The PDK used here is IHP SG13G2 with a modified .lib file: the timing, capacitance and power values were changed, while the .lef, .gds and wire RC files are unchanged. All results below are for the modified .lib, and differ from what the original PDK gives.

--- src/rtl/memory_cache_request_issue.sv ---
// memory_cache_request_issue: buffers MemoryPacket requests, maps them onto the cache IOB port and returns read responses.
// Optional macro MEMORY_CACHE_WRITE_ACK_EN: writes also return a response carrying the original write data.
`default_nettype none

package memory_cache_request_issue_pkg;
  localparam int M_AXI4_FE_ADDR_W = 32;
  localparam int M_AXI4_FE_DATA_W = 32;
  localparam int M_AXI4_FE_STRB_W = M_AXI4_FE_DATA_W / 8;

  localparam logic [1:0] CMD_INVALID      = 2'd0;
  localparam logic [1:0] CMD_MEM_READ     = 2'd1;
  localparam logic [1:0] CMD_MEM_WRITE    = 2'd2;
  localparam logic [1:0] CMD_MEM_RESPONSE = 2'd3;

  typedef struct packed {
    logic [7:0] source;
    logic [7:0] destination;
  } MemoryPacketRoute;

  typedef struct packed {
    logic [7:0]                  id_buffer;
    logic [M_AXI4_FE_ADDR_W-1:0] offset;
  } MemoryPacketAddress;

  typedef struct packed {
    logic [1:0] cmd;
    logic [3:0] tag;
  } MemoryPacketSubclass;

  typedef struct packed {
    MemoryPacketRoute    route;
    MemoryPacketAddress  address;
    MemoryPacketSubclass subclass;
  } MemoryPacketMeta;

  typedef struct packed {
    logic [M_AXI4_FE_DATA_W-1:0] field;
  } MemoryPacketData;

  typedef struct packed {
    logic            valid;
    MemoryPacketMeta meta;
    MemoryPacketData data;
  } MemoryPacket;

  typedef struct packed {
    MemoryPacketMeta meta;
    MemoryPacketData data;
  } MemoryPacketPayload;

  typedef struct packed {
    logic                        valid;
    logic [M_AXI4_FE_ADDR_W-1:0] buffer_0;
    logic [M_AXI4_FE_ADDR_W-1:0] buffer_1;
    logic [M_AXI4_FE_ADDR_W-1:0] buffer_2;
    logic [M_AXI4_FE_ADDR_W-1:0] buffer_3;
    logic [M_AXI4_FE_ADDR_W-1:0] buffer_4;
    logic [M_AXI4_FE_ADDR_W-1:0] buffer_5;
    logic [M_AXI4_FE_ADDR_W-1:0] buffer_6;
    logic [M_AXI4_FE_ADDR_W-1:0] buffer_7;
    logic [M_AXI4_FE_ADDR_W-1:0] buffer_8;
  } KernelDescriptor;

  typedef struct packed {
    logic empty;
    logic prog_full;
  } FIFOStateSignalsOutput;

  typedef struct packed {
    logic                        valid;
    logic [M_AXI4_FE_ADDR_W-1:0] addr;
    logic [M_AXI4_FE_DATA_W-1:0] wdata;
    logic [M_AXI4_FE_STRB_W-1:0] wstrb;
  } CacheRequestIOB;
endpackage

module memory_cache_request_issue
  import memory_cache_request_issue_pkg::*;
#(
  parameter int REQ_FIFO_DEPTH      = 16,
  parameter int PROG_FULL_THRESHOLD = 12
) (
  input  logic                        ap_clk,
  input  logic                        areset_n,
  input  KernelDescriptor             descriptor_in,
  input  MemoryPacket                 request_in,
  output FIFOStateSignalsOutput       fifo_request_signals_out,
  output MemoryPacket                 response_out,
  input  logic                        response_ready_in,
  output CacheRequestIOB              cache_iob_out,
  input  logic                        cache_iob_ready_in,
  input  logic [M_AXI4_FE_DATA_W-1:0] cache_iob_rdata_in,
  output logic                        overflow_error_out,
  output logic                        idle_out
);

  localparam int PTR_W = $clog2(REQ_FIFO_DEPTH);
  localparam logic [PTR_W:0] PTR_ONE = (PTR_W+1)'(1);
  localparam logic [1:0] IDLE  = 2'd0;
  localparam logic [1:0] ISSUE = 2'd1;
  localparam logic [1:0] RESP  = 2'd2;
`ifdef MEMORY_CACHE_WRITE_ACK_EN
  localparam logic WRITE_ACK = 1'b1;
`else
  localparam logic WRITE_ACK = 1'b0;
`endif

  logic [1:0]                  state, state_next;
  KernelDescriptor             desc;
  MemoryPacketPayload          fifo_mem [REQ_FIFO_DEPTH];
  logic [PTR_W:0]              wr_ptr, rd_ptr, count;
  logic                        empty, full, push, pop;
  MemoryPacketPayload          head;
  logic                        head_read, head_write;
  logic [M_AXI4_FE_ADDR_W-1:0] base;
  MemoryPacketMeta             issue_meta;
  logic [M_AXI4_FE_ADDR_W-1:0] issue_addr;
  logic [M_AXI4_FE_DATA_W-1:0] issue_wdata;
  logic [M_AXI4_FE_STRB_W-1:0] issue_wstrb;
  logic                        issue_read;
  logic [M_AXI4_FE_DATA_W-1:0] resp_data;

  // Extra pointer bit distinguishes full from empty; the latched desc.valid gates popping.
  assign count      = wr_ptr - rd_ptr;
  assign empty      = (count == '0);
  assign full       = (count == (PTR_W+1)'(REQ_FIFO_DEPTH));
  assign pop        = (state == IDLE) && !empty && desc.valid;
  assign push       = request_in.valid && (!full || pop);
  assign head       = fifo_mem[rd_ptr[PTR_W-1:0]];
  assign head_read  = (head.meta.subclass.cmd == CMD_MEM_READ);
  assign head_write = (head.meta.subclass.cmd == CMD_MEM_WRITE);

  always_comb begin
    base = desc.buffer_0;
    case (head.meta.address.id_buffer)
      8'h01:   base = desc.buffer_1;
      8'h02:   base = desc.buffer_2;
      8'h04:   base = desc.buffer_3;
      8'h08:   base = desc.buffer_4;
      8'h10:   base = desc.buffer_5;
      8'h20:   base = desc.buffer_6;
      8'h40:   base = desc.buffer_7;
      8'h80:   base = desc.buffer_8;
      default: base = desc.buffer_0;
    endcase
  end

  always_ff @(posedge ap_clk) begin
    if (push) fifo_mem[wr_ptr[PTR_W-1:0]] <= {request_in.meta, request_in.data};
  end

  always_ff @(posedge ap_clk or negedge areset_n) begin
    if (!areset_n) begin
      wr_ptr             <= '0;
      rd_ptr             <= '0;
      overflow_error_out <= 1'b0;
      desc               <= '0;
    end else begin
      if (push) wr_ptr <= wr_ptr + PTR_ONE;
      if (pop) rd_ptr <= rd_ptr + PTR_ONE;
      if (request_in.valid && !push) overflow_error_out <= 1'b1;
      if (descriptor_in.valid) desc <= descriptor_in;
    end
  end

  always_ff @(posedge ap_clk or negedge areset_n) begin
    if (!areset_n) begin
      issue_meta  <= '0;
      issue_addr  <= '0;
      issue_wdata <= '0;
      issue_wstrb <= '0;
      issue_read  <= 1'b0;
      resp_data   <= '0;
    end else begin
      if (pop) begin
        issue_meta  <= head.meta;
        issue_addr  <= base + head.meta.address.offset;
        issue_wdata <= head.data.field;
        issue_wstrb <= head_write ? '1 : '0;
        issue_read  <= head_read;
      end
      if (state == ISSUE && cache_iob_ready_in)
        resp_data <= issue_read ? cache_iob_rdata_in : issue_wdata;
    end
  end

  always_ff @(posedge ap_clk or negedge areset_n) begin
    if (!areset_n) state <= IDLE;
    else           state <= state_next;
  end

  always_comb begin
    state_next = state;
    case (state)
      IDLE:    if (pop && (head_read || head_write)) state_next = ISSUE;
      ISSUE:   if (cache_iob_ready_in) state_next = (issue_read || WRITE_ACK) ? RESP : IDLE;
      RESP:    if (response_ready_in) state_next = IDLE;
      default: state_next = IDLE;
    endcase
  end

  always_comb begin
    cache_iob_out = '0;
    response_out  = '0;
    if (state == ISSUE) begin
      cache_iob_out.valid = 1'b1;
      cache_iob_out.addr  = issue_addr;
      cache_iob_out.wdata = issue_wdata;
      cache_iob_out.wstrb = issue_wstrb;
    end
    if (state == RESP) begin
      response_out.valid             = 1'b1;
      response_out.meta              = issue_meta;
      response_out.meta.subclass.cmd = CMD_MEM_RESPONSE;
      response_out.data.field        = resp_data;
    end
    fifo_request_signals_out.empty     = empty;
    fifo_request_signals_out.prog_full = (count >= (PTR_W+1)'(PROG_FULL_THRESHOLD));
    idle_out = empty && (state == IDLE);
  end

endmodule

`default_nettype wire

--- config.mk ---
export PLATFORM = ihp-sg13g2
export DESIGN_NAME = memory_cache_request_issue
export DESIGN_NICKNAME = d
export VERILOG_FILES = /design/src/rtl/memory_cache_request_issue.sv
export SDC_FILE = /design/constraint.sdc
export NUM_CORES = 2
export LEC_CHECK = 0
export ABC_CLOCK_PERIOD_IN_PS = 3500
export BUFFER_PORTS_ARGS = -buffer_cell sg13g2_buf_2
export CELL_PAD_IN_SITES_DETAIL_PLACEMENT = 1
export CELL_PAD_IN_SITES_GLOBAL_PLACEMENT = 1
export CORE_MARGIN = 20
export CORE_UTILIZATION = 35
export CTS_CLUSTER_SIZE = 4
export DETAILED_ROUTE_END_ITERATION = 10
export LIB_FILES = /design/modified/sg13g2_stdcell_typ_1p20V_25C.lib
export PLACE_DENSITY_LB_ADDON = 0.1
export SETUP_SLACK_MARGIN = 0.1
export SLEW_MARGIN = 0
export SYNTH_ARGS = -nofsm -noshare
export SYNTH_HDL_FRONTEND = slang
export SYNTH_SLANG_ARGS = --single-unit
--- constraint.sdc ---
create_clock -name ap_clk -period 3.5 [get_ports ap_clk]
set_clock_uncertainty 0.05 [all_clocks]
set_input_delay 0.525 -clock ap_clk [delete_from_list [all_inputs] [get_ports ap_clk]]
set_output_delay 0.525 -clock ap_clk [all_outputs]
set_load 0.01 [all_outputs]
--- ihp-sg13g2_excerpts/config.mk ---
# From ihp-sg13g2/config.mk (excerpt)
# The design's config.mk overrides what is set with ?=.
export DONT_USE_CELLS += \
sg13g2_lgcp_1 \
sg13g2_sighold \
sg13g2_slgcp_1 \
sg13g2_dfrbp_2
export IO_PLACER_V ?= Metal2
export IO_PLACER_H ?= Metal3
export MIN_ROUTING_LAYER    ?= Metal2
export MAX_ROUTING_LAYER    ?= Metal5
--- ihp-sg13g2_excerpts/tech.lef ---
# From ihp-sg13g2/lef/sg13g2_tech.lef (excerpt)
LAYER Metal2
  TYPE ROUTING ;
  DIRECTION VERTICAL ;
  PITCH 0.48 ;
  WIDTH 0.20 ;
END Metal2
LAYER Metal3
  TYPE ROUTING ;
  DIRECTION HORIZONTAL ;
  PITCH 0.42 ;
  WIDTH 0.20 ;
END Metal3
LAYER Metal4
  TYPE ROUTING ;
  DIRECTION VERTICAL ;
  PITCH 0.48 ;
  WIDTH 0.20 ;
END Metal4
LAYER Metal5
  TYPE ROUTING ;
  DIRECTION HORIZONTAL ;
  PITCH 0.42 ;
  WIDTH 0.20 ;
END Metal5
# From ihp-sg13g2/lef/sg13g2_stdcell.lef (excerpt)
SITE CoreSite
  CLASS CORE ;
  SIZE 0.48 BY 3.78 ;
END CoreSite
--- ihp-sg13g2_excerpts/setRC.tcl ---
# From ihp-sg13g2/setRC.tcl (excerpt)
# kohm/um and pF/um, for estimates until the routed wires are extracted.
set_layer_rc -layer Metal2 -resistance 2.53519E-03 -capacitance 1.69121E-04
set_layer_rc -layer Metal3 -resistance 1.54329E-03 -capacitance 1.82832E-04
set_layer_rc -layer Metal4 -resistance 6.31424E-04 -capacitance 1.66454E-04
set_layer_rc -layer Metal5 -resistance 6.84051E-04 -capacitance 8.57431E-05
set_wire_rc -signal -resistance 2.07259E-03 -capacitance 1.73072E-04
set_wire_rc -clock -resistance 2.48603E-03 -capacitance 1.44812E-04
--- ihp-sg13g2_excerpts/modified/cells.lib ---
/* Modified .lib (not the original IHP SG13G2 values) */
/* Excerpt of the modified library that the flow read. Cells: for some kinds of gate, the type with
   the most instances after synthesis. Some cells of the worst setup path after synthesis are
   included. Some of that path's arcs have their delay table, with only the index points near the
   path's slews and loads. Of an arc's conditions, only those that set its delay on the path are
   kept. Further tables are examples, with their first few index points only. Other cells,
   attributes and tables are omitted. */
/* /design/modified/sg13g2_stdcell_typ_1p20V_25C.lib (modified) */
library (sg13g2_stdcell_typ_1p20V_25C) {
  delay_model : table_lookup;
  capacitive_load_unit (1,pf);
  leakage_power_unit : "1pW";
  time_unit : "1ns";
  voltage_unit : "1V";
  nom_voltage : 1.2;
  power_lut_template (POWER_7x7ds1) {
    variable_1 : input_transition_time;
    variable_2 : total_output_net_capacitance;
  }
  lu_table_template (TIMING_DELAY_7x7ds1) {
    variable_1 : input_net_transition;
    variable_2 : total_output_net_capacitance;
  }
  power_lut_template (passive_POWER_7x1ds1) {
    variable_1 : input_transition_time;
  }
  cell (sg13g2_a221oi_1) {
    area : 14.5152;
    pin (Y) {
      direction : "output";
      function : "!((A1*A2)+(B1*B2)+C1)";
      max_capacitance : 0.3;
      timing () {
        related_pin : "A2";
        timing_sense : negative_unate;
        timing_type : combinational;
        when : "(A1 * B1 * !B2 * !C1)";
        cell_rise (TIMING_DELAY_7x7ds1) {
          index_1 ("0.0186, 0.0966");
          index_2 ("0.001, 0.0234");
          values ( \
            "0.14709, 0.394666", \
            "0.184621, 0.433756" \
          );
        }
      }
    }
    pin (A1) {
      direction : "input";
      capacitance : 0.00219525;
    }
    pin (A2) {
      direction : "input";
      capacitance : 0.00222183;
    }
    pin (B1) {
      direction : "input";
      capacitance : 0.00216415;
    }
    pin (B2) {
      direction : "input";
      capacitance : 0.00223524;
    }
    pin (C1) {
      direction : "input";
      capacitance : 0.00211337;
    }
  }
  cell (sg13g2_a22oi_1) {
    area : 10.8486;
    cell_leakage_power : 258.289;
    pin (Y) {
      direction : "output";
      function : "!((A1*A2)+(B1*B2))";
      max_capacitance : 0.3;
    }
    pin (A1) {
      direction : "input";
      capacitance : 0.00229667;
    }
    pin (A2) {
      direction : "input";
      capacitance : 0.00229081;
    }
    pin (B1) {
      direction : "input";
      capacitance : 0.00224802;
    }
    pin (B2) {
      direction : "input";
      capacitance : 0.00223139;
    }
  }
  cell (sg13g2_and2_1) {
    area : 9.072;
    cell_leakage_power : 400.445;
    pin (X) {
      direction : "output";
      function : "(A*B)";
      max_capacitance : 0.3;
    }
    pin (A) {
      direction : "input";
      capacitance : 0.00223745;
    }
    pin (B) {
      direction : "input";
      capacitance : 0.00223179;
    }
  }
  cell (sg13g2_and3_1) {
    area : 12.7008;
    pin (X) {
      direction : "output";
      function : "(A*B*C)";
      max_capacitance : 0.3;
      timing () {
        related_pin : "C";
        timing_sense : positive_unate;
        timing_type : combinational;
        cell_fall (TIMING_DELAY_7x7ds1) {
          index_1 ("0.0186, 0.0966");
          index_2 ("0.001, 0.0234, 0.039");
          values ( \
            "0.101613, 0.187878, 0.239855", \
            "0.158169, 0.24549, 0.297669" \
          );
        }
      }
    }
    pin (A) {
      direction : "input";
      capacitance : 0.00223143;
    }
    pin (B) {
      direction : "input";
      capacitance : 0.00221268;
    }
    pin (C) {
      direction : "input";
      capacitance : 0.00221978;
    }
  }
  cell (sg13g2_buf_1) {
    area : 7.2576;
    cell_leakage_power : 306.681;
    pin (X) {
      direction : "output";
      function : "A";
      max_capacitance : 0.3;
      internal_power () {
        related_pin : "A";
        rise_power (POWER_7x7ds1) {
          index_1 ("0.0186, 0.0966");
          index_2 ("0.001, 0.0234");
          values ( \
            "0.00565728, 0.00606318", \
            "0.00538862, 0.00572132" \
          );
        }
      }
    }
    pin (A) {
      direction : "input";
      capacitance : 0.00172018;
    }
  }
  cell (sg13g2_buf_16) {
    area : 45.36;
    pin (X) {
      direction : "output";
      function : "A";
      max_capacitance : 4.8;
      timing () {
        related_pin : "A";
        timing_sense : positive_unate;
        timing_type : combinational;
        cell_rise (TIMING_DELAY_7x7ds1) {
          index_1 ("0.0186, 0.0966");
          index_2 ("0.001, 0.3744, 0.624");
          values ( \
            "0.0436563, 0.101355, 0.135722", \
            "0.0730158, 0.131645, 0.16594" \
          );
        }
      }
    }
    pin (A) {
      direction : "input";
      capacitance : 0.0129579;
    }
  }
  cell (sg13g2_dfrbpq_1) {
    area : 48.9888;
    cell_leakage_power : 1143.56;
    pin (Q) {
      direction : "output";
      function : "IQ";
      max_capacitance : 0.3;
      timing () {
        related_pin : "CLK";
        timing_sense : non_unate;
        timing_type : rising_edge;
        cell_rise (TIMING_DELAY_7x7ds1) {
          index_1 ("0.0186, 0.0966");
          index_2 ("0.001, 0.0234");
          values ( \
            "0.12036, 0.170598", \
            "0.14929, 0.199971" \
          );
        }
      }
    }
    pin (CLK) {
      direction : "input";
      capacitance : 0.00218805;
      internal_power () {
        rise_power (passive_POWER_7x1ds1) {
          index_1 ("0.0186, 0.0966");
          values ( \
            "0.00927931, 0.00895482" \
          );
        }
      }
    }
    pin (D) {
      direction : "input";
      capacitance : 0.0011215;
    }
    pin (RESET_B) {
      direction : "input";
      capacitance : 0.00401846;
    }
    ff (IQ,IQN) {
      clear : "RESET_B'";
      clocked_on : "CLK";
      next_state : "D";
    }
  }
  cell (sg13g2_inv_1) {
    area : 5.4432;
    cell_leakage_power : 97.655;
    pin (Y) {
      direction : "output";
      function : "!(A)";
      max_capacitance : 0.3;
      timing () {
        related_pin : "A";
        timing_sense : negative_unate;
        timing_type : combinational;
        cell_rise (TIMING_DELAY_7x7ds1) {
          index_1 ("0.0186, 0.0966");
          index_2 ("0.001, 0.0234, 0.039");
          values ( \
            "0.0259115, 0.10697, 0.161453", \
            "0.0501901, 0.160498, 0.217151" \
          );
        }
      }
    }
    pin (A) {
      direction : "input";
      capacitance : 0.00283878;
    }
  }
  cell (sg13g2_mux2_1) {
    area : 18.144;
    cell_leakage_power : 391.679;
    pin (X) {
      direction : "output";
      function : "(!S*A0)+(S*A1)";
      max_capacitance : 0.3;
      internal_power () {
        related_pin : "S";
        rise_power (POWER_7x7ds1) {
          index_1 ("0.0186, 0.0966");
          index_2 ("0.001, 0.0234, 0.039");
          values ( \
            "0.00780602, 0.00813334, 0.00815699", \
            "0.00772747, 0.00803819, 0.00808841" \
          );
        }
      }
    }
    pin (A0) {
      direction : "input";
      capacitance : 0.00216883;
    }
    pin (A1) {
      direction : "input";
      capacitance : 0.00225;
    }
    pin (S) {
      direction : "input";
      capacitance : 0.00393924;
    }
  }
  cell (sg13g2_mux4_1) {
    area : 38.1024;
    pin (X) {
      direction : "output";
      function : "(A0*(!S0*!S1))+(A1*(S0*!S1))+(A2*(!S0*S1))+(A3*(S0*S1))";
      max_capacitance : 0.3;
      timing () {
        related_pin : "S0";
        timing_sense : negative_unate;
        timing_type : combinational;
        when : "(A2 * !A3 * S1)";
        cell_fall (TIMING_DELAY_7x7ds1) {
          index_1 ("0.0186, 0.0966");
          index_2 ("0.001, 0.0234");
          values ( \
            "0.243544, 0.344724", \
            "0.293035, 0.394039" \
          );
        }
      }
    }
    pin (A0) {
      direction : "input";
      capacitance : 0.00217027;
    }
    pin (A1) {
      direction : "input";
      capacitance : 0.0021526;
    }
    pin (A2) {
      direction : "input";
      capacitance : 0.00216922;
    }
    pin (A3) {
      direction : "input";
      capacitance : 0.00221739;
    }
    pin (S0) {
      direction : "input";
      capacitance : 0.00643405;
    }
    pin (S1) {
      direction : "input";
      capacitance : 0.00391408;
    }
  }
  cell (sg13g2_nand2_1) {
    area : 7.2576;
    cell_leakage_power : 128.368;
    pin (Y) {
      direction : "output";
      function : "!(A*B)";
      max_capacitance : 0.3;
    }
    pin (A) {
      direction : "input";
      capacitance : 0.00279935;
    }
    pin (B) {
      direction : "input";
      capacitance : 0.00288878;
    }
  }
  cell (sg13g2_nand3b_1) {
    area : 12.7008;
    pin (Y) {
      direction : "output";
      function : "!(!A_N*B*C)";
      max_capacitance : 0.3;
      timing () {
        related_pin : "C";
        timing_sense : negative_unate;
        timing_type : combinational;
        cell_rise (TIMING_DELAY_7x7ds1) {
          index_1 ("0.0186, 0.0966");
          index_2 ("0.001, 0.0234");
          values ( \
            "0.0349757, 0.106695", \
            "0.0689609, 0.15523" \
          );
        }
      }
    }
    pin (A_N) {
      direction : "input";
      capacitance : 0.00215588;
    }
    pin (B) {
      direction : "input";
      capacitance : 0.0028839;
    }
    pin (C) {
      direction : "input";
      capacitance : 0.00290014;
    }
  }
  cell (sg13g2_nor2_1) {
    area : 7.2576;
    cell_leakage_power : 118.581;
    pin (Y) {
      direction : "output";
      function : "!(A+B)";
      max_capacitance : 0.3;
    }
    pin (A) {
      direction : "input";
      capacitance : 0.00215888;
    }
    pin (B) {
      direction : "input";
      capacitance : 0.00207253;
    }
  }
  cell (sg13g2_nor4_1) {
    area : 10.8864;
    pin (Y) {
      direction : "output";
      function : "!(A+B+C+D)";
      max_capacitance : 0.3;
      timing () {
        related_pin : "C";
        timing_sense : negative_unate;
        timing_type : combinational;
        cell_fall (TIMING_DELAY_7x7ds1) {
          index_1 ("0.0186, 0.0966, 0.174");
          index_2 ("0.001, 0.0234");
          values ( \
            "0.0236575, 0.0652581", \
            "0.0479395, 0.103548", \
            "0.0617691, 0.132866" \
          );
        }
      }
    }
    pin (A) {
      direction : "input";
      capacitance : 0.00212059;
    }
    pin (B) {
      direction : "input";
      capacitance : 0.00213213;
    }
    pin (C) {
      direction : "input";
      capacitance : 0.00211035;
    }
    pin (D) {
      direction : "input";
      capacitance : 0.00201114;
    }
  }
  cell (sg13g2_o21ai_1) {
    area : 9.072;
    cell_leakage_power : 165.898;
    pin (Y) {
      direction : "output";
      function : "!((A1+A2)*B1)";
      max_capacitance : 0.3;
      timing () {
        related_pin : "A1";
        timing_sense : negative_unate;
        timing_type : combinational;
        cell_rise (TIMING_DELAY_7x7ds1) {
          index_1 ("0.0186, 0.0966");
          index_2 ("0.001, 0.0234, 0.039");
          values ( \
            "0.0782046, 0.261644, 0.387251", \
            "0.111558, 0.299557, 0.425496" \
          );
        }
      }
    }
    pin (A1) {
      direction : "input";
      capacitance : 0.0034727;
    }
    pin (A2) {
      direction : "input";
      capacitance : 0.00344082;
    }
    pin (B1) {
      direction : "input";
      capacitance : 0.00330592;
    }
  }
  cell (sg13g2_or2_1) {
    area : 9.072;
    cell_leakage_power : 258.514;
    pin (X) {
      direction : "output";
      function : "(A+B)";
      max_capacitance : 0.3;
    }
    pin (A) {
      direction : "input";
      capacitance : 0.00167875;
    }
    pin (B) {
      direction : "input";
      capacitance : 0.00156204;
    }
  }
  cell (sg13g2_or3_1) {
    area : 12.7008;
    pin (X) {
      direction : "output";
      function : "(A+B+C)";
      max_capacitance : 0.3;
      timing () {
        related_pin : "B";
        timing_sense : positive_unate;
        timing_type : combinational;
        cell_fall (TIMING_DELAY_7x7ds1) {
          index_1 ("0.0186, 0.0966, 0.174");
          index_2 ("0.001, 0.0234");
          values ( \
            "0.165258, 0.261991", \
            "0.201591, 0.29867", \
            "0.228548, 0.327668" \
          );
        }
      }
    }
    pin (A) {
      direction : "input";
      capacitance : 0.00176408;
    }
    pin (B) {
      direction : "input";
      capacitance : 0.00171879;
    }
    pin (C) {
      direction : "input";
      capacitance : 0.00163409;
    }
  }
  cell (sg13g2_tiehi) {
    area : 7.2576;
    cell_leakage_power : 113.229;
    pin (L_HI) {
      direction : "output";
      function : "1";
    }
  }
  cell (sg13g2_xnor2_1) {
    area : 14.5152;
    cell_leakage_power : 297.994;
    pin (Y) {
      direction : "output";
      function : "!(A^B)";
      max_capacitance : 0.3;
      timing () {
        related_pin : "A";
        timing_sense : non_unate;
        timing_type : combinational;
        cell_rise (TIMING_DELAY_7x7ds1) {
          index_1 ("0.0186, 0.0966");
          index_2 ("0.001, 0.0234");
          values ( \
            "0.0511323, 0.17523", \
            "0.0770215, 0.205468" \
          );
        }
      }
    }
    pin (A) {
      direction : "input";
      capacitance : 0.00556557;
    }
    pin (B) {
      direction : "input";
      capacitance : 0.00503743;
    }
  }
}
# results with the modified .lib
== Yosys cells after proc, flatten, opt, wreduce, memory -nomap -nowiden ==
Memories as Yosys holds them, arrays and structs flattened.
Index checks and enable logic that the tools add are counted.
Storage, ports and cells
  RAM bits: 1504
  output and inout port bits: 168
  latch bits: 0
  ROM bits: 0
  memories: 1
  logic and storage cells: 73
  bits in registers: 463
  input port bits: 420
Memories
  fifo_mem: depth 16, width 94, read ports 1, clocked after memory_dff 0, write ports 1, line 110  | MemoryPacketPayload fifo_mem [REQ_FIFO_DEPTH];
Cells by class
  order comparisons: 1
  bitwise logic cells: 0
  div/mod/pow operators: 0
  add/sub/neg operators: 4
  shifts and indexed selects: 0
  equality and inequality tests: 16
  multipliers: 0
  muxes and demuxes: 12
  reductions and logical operators: 15
Operators by type and width (count)
  one-hot mux 32 bit (8 select lines): 1
  2-to-1 mux 95 bit: 1
  2-to-1 mux 69 bit: 1
  adder 32 bit: 1
  2-to-1 mux 32 bit: 1
  adder 5 x 1 -> 5 bit, second input constant: 2
  equality test 8 x 1 -> 1 bit, second input constant: 1
  equality test 8 x 2 -> 1 bit, second input constant: 1
  equality test 8 x 3 -> 1 bit, second input constant: 1
  equality test 8 x 4 -> 1 bit, second input constant: 1
  equality test 8 x 5 -> 1 bit, second input constant: 1
  equality test 8 x 6 -> 1 bit, second input constant: 1
  equality test 8 x 7 -> 1 bit, second input constant: 1
  equality test 8 bit, second input constant: 1
  2-to-1 mux 2 bit: 4
  logical AND 1 bit: 7
  one-hot mux 2 bit (3 select lines): 1
  equality test 5 bit, second input constant: 1
  >= comparator 5 x 4 -> 1 bit, second input constant: 1
  zero test 5 bit: 1
  subtractor 5 bit: 1
  equality test 2 x 1 -> 1 bit, second input constant: 2
  equality test 2 bit, second input constant: 2
  2-to-1 mux 4 bit: 1
  7 further kinds: 12

== Longest topological paths before layout ==
  word-level depth: 9
  depth in mapped cells: 33
  gate-level depth less buffers: 19

== Least setup slack after synthesis ==
OpenSTA, ideal clock, no wires.
  path type: register to register
  from: register rd_ptr[1]
  to: register issue_addr[31]
  setup time: 93 ps
  arrival time: 3348 ps
  cell stages (with the launch flop): 29
  path slack: 9 ps
  cells stage by stage: dfrbpq_1 buf_16 buf_16 mux4_1 mux2_1 mux2_1 buf_4 and2_1 buf_4 and3_1 buf_4 buf_8 a221oi_1 nand4_1 o21ai_1 buf_4 and4_2 a21oi_2 a221oi_1 buf_2 nand3_1 a21oi_1 nor4_1 buf_4 a21o_1 o21ai_1 a221oi_1 or3_1 nand3b_1
On the way
  cells in the longest elaborated chain, start to end: 5
  elaborated cells between the ends (all ways): 16
RTL lines
  start, declared: line 111  | logic [PTR_W:0] wr_ptr, rd_ptr, count;
  start signal, assigned: line 160  | if (pop) rd_ptr <= rd_ptr + PTR_ONE;
  branches (longest 5 deep; another with memory read (16 x 94 bit))
  end signal, assigned: line 177  | issue_addr <= base + head.meta.address.offset;
  end, declared: line 117  | logic [M_AXI4_FE_ADDR_W-1:0] issue_addr;
Several ways; the timed one is not identified.
A chain may end at the register's enable or synchronous reset.

== Worst setup path after layout ==
  from: register rd_ptr[1]
  to: register issue_addr[3]
The elaborated chain is that of the path after synthesis.

== The excerpt's cells in the synthesized netlist ==
Instances and area
  dfrbpq_1: count 1964, total area 96214.0 um^2
  mux2_1: count 1906, total area 34582.5 um^2
  buf_1: count 610, total area 4427.1 um^2
  mux4_1: count 464, total area 17679.5 um^2
  and2_1: count 232, total area 2104.7 um^2
  nand2_1: count 150, total area 1088.6 um^2
  a22oi_1: count 93, total area 1008.9 um^2
  o21ai_1: count 76, total area 689.5 um^2
  nor2_1: count 67, total area 486.3 um^2
  xnor2_1: count 46, total area 667.7 um^2
  inv_1: count 37, total area 201.4 um^2
  a221oi_1: count 29, total area 420.9 um^2
  and3_1: count 15, total area 190.5 um^2
  or2_1: count 14, total area 127.0 um^2
  or3_1: count 7, total area 88.9 um^2
  buf_16: count 5, total area 226.8 um^2
  nand3b_1: count 5, total area 63.5 um^2
  nor4_1: count 3, total area 32.7 um^2
  tiehi: count 1, total area 7.3 um^2
  types not in the excerpt (22): count 375, total area 4158.6 um^2
  all cells: count 6099, total area 164466.4 um^2

== Slew, load and delay along the worst setup path after synthesis ==
OpenSTA, ideal clock, no wires.
Launch
  path type: register to register
  clock arrival at the launching flip-flop: 0.0000 ns
Arc by arc
  dfrbpq_1: pins CLK to Q, edges rise to rise, slew at the input 0.0000 ns, fanout 1, load capacitance 0.0132 pF, arc delay 0.1407 ns, arrival at the output 0.1407 ns
  buf_16: pins A to X, edges rise to rise, slew at the input 0.0492 ns, fanout 9, load capacitance 0.0745 pF, arc delay 0.0666 ns, arrival at the output 0.2073 ns
  buf_16: pins A to X, edges rise to rise, slew at the input 0.0262 ns, fanout 10, load capacitance 0.0768 pF, arc delay 0.0582 ns, arrival at the output 0.2656 ns
  mux4_1: pins S0 to X, edges rise to fall, slew at the input 0.0259 ns, fanout 1, load capacitance 0.0022 pF, arc delay 0.2537 ns, arrival at the output 0.5192 ns
  mux2_1: pins A1 to X, edges fall to fall, slew at the input 0.0452 ns, fanout 1, load capacitance 0.0022 pF, arc delay 0.1398 ns, arrival at the output 0.6590 ns
  mux2_1: pins A1 to X, edges fall to fall, slew at the input 0.0420 ns, fanout 1, load capacitance 0.0027 pF, arc delay 0.1402 ns, arrival at the output 0.7993 ns
  buf_4: pins A to X, edges fall to fall, slew at the input 0.0436 ns, fanout 2, load capacitance 0.0149 pF, arc delay 0.0656 ns, arrival at the output 0.8649 ns
  and2_1: pins B to X, edges fall to fall, slew at the input 0.0213 ns, fanout 1, load capacitance 0.0027 pF, arc delay 0.0985 ns, arrival at the output 0.9634 ns
  buf_4: pins A to X, edges fall to fall, slew at the input 0.0299 ns, fanout 7, load capacitance 0.0164 pF, arc delay 0.0613 ns, arrival at the output 1.0246 ns
  and3_1: pins C to X, edges fall to fall, slew at the input 0.0218 ns, fanout 1, load capacitance 0.0027 pF, arc delay 0.1105 ns, arrival at the output 1.1351 ns
  buf_4: pins A to X, edges fall to fall, slew at the input 0.0319 ns, fanout 2, load capacitance 0.0086 pF, arc delay 0.0578 ns, arrival at the output 1.1929 ns
  buf_8: pins A to X, edges fall to fall, slew at the input 0.0174 ns, fanout 10, load capacitance 0.0215 pF, arc delay 0.0544 ns, arrival at the output 1.2473 ns
  [... 5 more ...]
  a21oi_2: pins A2 to Y, edges rise to fall, slew at the input 0.0793 ns, fanout 2, load capacitance 0.0044 pF, arc delay 0.0872 ns, arrival at the output 2.1302 ns
  a221oi_1: pins A2 to Y, edges fall to rise, slew at the input 0.0643 ns, fanout 1, load capacitance 0.0020 pF, arc delay 0.1804 ns, arrival at the output 2.3106 ns
  buf_2: pins A to X, edges rise to rise, slew at the input 0.1190 ns, fanout 4, load capacitance 0.0117 pF, arc delay 0.0915 ns, arrival at the output 2.4021 ns
  nand3_1: pins B to Y, edges rise to fall, slew at the input 0.0310 ns, fanout 1, load capacitance 0.0021 pF, arc delay 0.0711 ns, arrival at the output 2.4731 ns
  a21oi_1: pins B1 to Y, edges fall to rise, slew at the input 0.0486 ns, fanout 1, load capacitance 0.0021 pF, arc delay 0.0763 ns, arrival at the output 2.5494 ns
  nor4_1: pins C to Y, edges rise to fall, slew at the input 0.0619 ns, fanout 1, load capacitance 0.0027 pF, arc delay 0.0409 ns, arrival at the output 2.5903 ns
  buf_4: pins A to X, edges fall to fall, slew at the input 0.0392 ns, fanout 5, load capacitance 0.0121 pF, arc delay 0.0624 ns, arrival at the output 2.6527 ns
  a21o_1: pins A1 to X, edges fall to fall, slew at the input 0.0196 ns, fanout 2, load capacitance 0.0053 pF, arc delay 0.1297 ns, arrival at the output 2.7824 ns
  o21ai_1: pins A1 to Y, edges fall to rise, slew at the input 0.0424 ns, fanout 3, load capacitance 0.0100 pF, arc delay 0.1624 ns, arrival at the output 2.9448 ns
  a221oi_1: pins B1 to Y, edges rise to fall, slew at the input 0.1576 ns, fanout 2, load capacitance 0.0049 pF, arc delay 0.1414 ns, arrival at the output 3.0862 ns
  or3_1: pins B to X, edges fall to fall, slew at the input 0.1129 ns, fanout 1, load capacitance 0.0028 pF, arc delay 0.2150 ns, arrival at the output 3.3012 ns
  nand3b_1: pins C to Y, edges fall to rise, slew at the input 0.0443 ns, fanout 1, load capacitance 0.0011 pF, arc delay 0.0466 ns, arrival at the output 3.3478 ns
End of the path
  arrival time: 3.3478 ns
  required time: 3.3572 ns
  path slack: 0.0094 ns

# results with the modified .lib
==> results.sh <==
export IMPL_synthMuxAreaShare_pct=31.8
export IMPL_slew_viol_final=0
export IMPL_setup_viol_count_final=22
export IMPL_antenna_found_initial=19
export IMPL_drt_wl_total_um=414000
export IMPL_place_worst_setup_slack_ns=-0.632
export IMPL_cp_max_fo=5
export IMPL_critPathLaunchType="flip-flop"
export IMPL_synth_comb_area_leader="multiplexers"
export IMPL_place_hpwl_um=320000
export IMPL_placed_area_um2=186000
export IMPL_drt_pass1_iterations=7
export IMPL_tightest_slew_ns=0.870
export IMPL_cpMostUsedCell="buf_2"
export IMPL_critPathSlowestCell="mux4_1"
export IMPL_r2r_start="rd_ptr[1]"
export IMPL_ir_drop_v=0.0115
export IMPL_grt_pass1_vias=67000
export IMPL_min_path_type="reg -> reg"
export IMPL_fin_ws_ns=-0.724
export IMPL_syn_area_um2=164000
export IMPL_slowest_delay_ns=0.27
export IMPL_dieArea_um2=526000
export IMPL_start_util_pct=35.3
export IMPL_path_clk_slew_ns=0.01
export IMPL_maxCapViolations=0
export IMPL_hp_start="resp_data[1]"
export IMPL_hold_viol=0
export IMPL_dieWidth_um=726
export IMPL_num_rows=180
export IMPL_slew_headroom_pct=65.3
export IMPL_num_io_pins=588
export IMPL_clockBufferDepth=4
export IMPL_ys_seq_area_share_pct=58.5
export IMPL_violations="max-fanout violations, negative setup slack"
export IMPL_drc=0
export IMPL_fillerInstances=27700
export IMPL_synth_avg_cell_area_um2=27.0
export IMPL_syn_inst=6099
export IMPL_port_buffers=587
export IMPL_drt_iter0_drc=1779
export IMPL_ant_nets=0
export IMPL_grt_max_degree=17
export IMPL_synth_compound_area_share_pct=1.91
export IMPL_startpoint="rd_ptr[1]"
export IMPL_fin_nets=10100
export IMPL_fin_crit_ns=4.22
export IMPL_core_area_um2=466000
export IMPL_synth_flop_cell="dfrbpq_1"
export IMPL_synth_distinct_cells=41
export IMPL_crit_end="issue_addr[3]"
export IMPL_via_per_inst=5.94
export IMPL_rsz0062_at_grt="true"
export IMPL_htreeDepth=7
export IMPL_fin_crit_sh_pct=121
export IMPL_clkLatencyLatePin_ns=0.34
export IMPL_ys_warn_count=1
export IMPL_reg2reg_to="issue_addr[3]"
export IMPL_overflow=0
export IMPL_worstSetupEndpointType="flip-flop"
export IMPL_die_h_um=726
export IMPL_synth_seq_cells=1964
export IMPL_route_detailed_wl_per_inst_um=42.6
export IMPL_reg2reg_depth=51
export IMPL_drive_gt1_share_pct=18.9
export IMPL_numCtsBuffers=636
export IMPL_worstSetupPathType="reg -> reg"
export IMPL_cts_sinks=1964
export IMPL_final_area_um2=218000
export IMPL_area_delta_synth_final_pct=32.7
export IMPL_ctsHoldBuffers=0
export IMPL_power_leakage_nw=33700
export IMPL_arrival_ns=4.42
export IMPL_synth_xor_xnor_area_share_pct=0.556
export IMPL_taps=0
export IMPL_place_congestion=0.494
export IMPL_antenna_diode_count=0
export IMPL_reg2reg_slack_ns=-0.72
export IMPL_gr_usage_all_layers_pct=9.83
export IMPL_tritoncts="built"
export IMPL_max_freq_mhz=237
export IMPL_status="finished, violations left"
export IMPL_required_ns=3.69
export IMPL_power_density_nw_per_um2=498
export IMPL_root_buffer="buf_16"
export IMPL_drv_fanout=1
export IMPL_grt_first_pass_wirelength_um=586000
export IMPL_synth_simple_area_share_pct=3.58
export IMPL_dr_total_vias=57700
[worst max-delay path, delay by kind of cell (launching register included)]
kind	cells	cell delay, ns
simple gates	2	0.14
compound gates	5	0.74
mux	3	0.65
xor+xnor	2	0.18
buf+inv	39	2.20
flops	1	0.17
[final cells by class]
class | instances | area, µm² | area share (%)
Multi-Input combinational cell | 3390 | 62400 | 28.6
Clock buffer | 659 | 29800 | 13.7
Inverter | 38 | 209 | 0.0956
Timing Repair Buffer | 2165 | 18700 | 8.56
Sequential cell | 1964 | 96200 | 44.1
Tie cell | 1504 | 10900 | 5.00
[sequential cells by signal, indices dropped and copies added (netlist names), 2 cells and up]
name	count
state	2
issue_wdata	32
desc	289
rd_ptr	5
wr_ptr	5
resp_data	32
fifo_mem	1504
issue_meta	60
issue_addr	32
[synthesized netlist by cell type (all sizes together) (38+ instances only)]
library cell,number,area [µm²]
dfrbpq,1964,96200
mux2,1906,34600
buf,706,5840
mux4,464,17700
and2,233,2120
nand2,154,1130
a22oi,93,1010
a21oi,85,787
o21ai,76,689
nor2,69,508
xnor2,46,668
inv,38,209
nand3,38,345
[cell families (layout without fill, tap and decap cells)]
| group | Yosys count | count (layout) |
|---|---|---|
| muxes | 2370 | 2370 |
| and+or+nand+nor | 656 | 656 |
| buffers and inverters | 744 | 2862 |
| other | 1 | 1504 |
| AOI/OAI and AO/OA | 301 | 301 |
| DFF | 1964 | 1964 |
| xor gates and xnor gates | 63 | 63 |
[metal layers]
layer	vias up	global-route usage, %	wire length, µm
Metal5	-	0.0280	592
Metal4	32	0.0579	2720
Metal3	377	18.4	209000
Metal2	27200	21.0	201000
Metal1	30100	-	-
[cell usage in the layout, fill, tap and decap left out, types with 15 or more instances in the layout]
master,n
and2_1,229
inv_1,37
nor2b_1,24
dfrbpq_1,1963
a21oi_1,67
buf_8,37
nand4_1,26
o21ai_1,76
a21o_1,18
a221oi_1,29
xnor2_1,46
a22oi_1,93
mux4_1,464
nand2_1,143
buf_2,990
a21oi_2,18
nor2_1,54
tiehi,1504
buf_16,657
nand2b_1,23
nor2_2,15
mux2_1,1905
xor2_1,17
buf_1,1061
nand3_1,38
buf_4,79
[where the power goes]
group	total, mW	switching [mW]	internal, mW
Combinational	33.9	14.9	18.9
Sequential	39.6	3.04	36.5
Clock	35.2	8.23	26.9
[how the worst min path moves through the flow]
stage | end | cells past startpoint | slack (ns)
6_report | resp_data[1] | 2 | 0.19
5_1_grt | desc[188] | 2 | 0.10
4_1_cts | desc[59] | 2 | 0.10
3_3_place_gp | issue_addr[3] | 2 | 0.18
3_5_place_dp | issue_addr[11] | 2 | 0.18
2_1_floorplan | issue_addr[11] | 2 | 0.17
[per-stage QoR]
step / std cells / hold WS, ns / setup TNS, ns / power (mW) / util (%)
floorplan: 7602 / 0.168 / 0 / 59.8 / -
global placement: 8926 / 0.178 / -144.15 / 71.0 / 39.9
detailed placement: 8926 / 0.183 / -159.26 / 71.5 / 39.9
CTS: 9670 / 0.100 / -4.20 / 108 / 46.5
global route: 9720 / 0.101 / -11.97 / 114 / 46.8
finish: 9720 / 0.187 / -6.83 / 109 / 46.8
[timing repair]
| item | 4_1_cts | 5_1_grt |
|---|---|---|
| pin swaps | 58 | 97 |
| resized for setup | 86 | 204 |
| endpoints found under the hold margin | 0 | 0 |
| setup endpoints to repair | 1503 | 1442 |
| setup buffers | 85 | 50 |
| gates cloned | 0 | 0 |
Power figures use the tool's default switching activity.
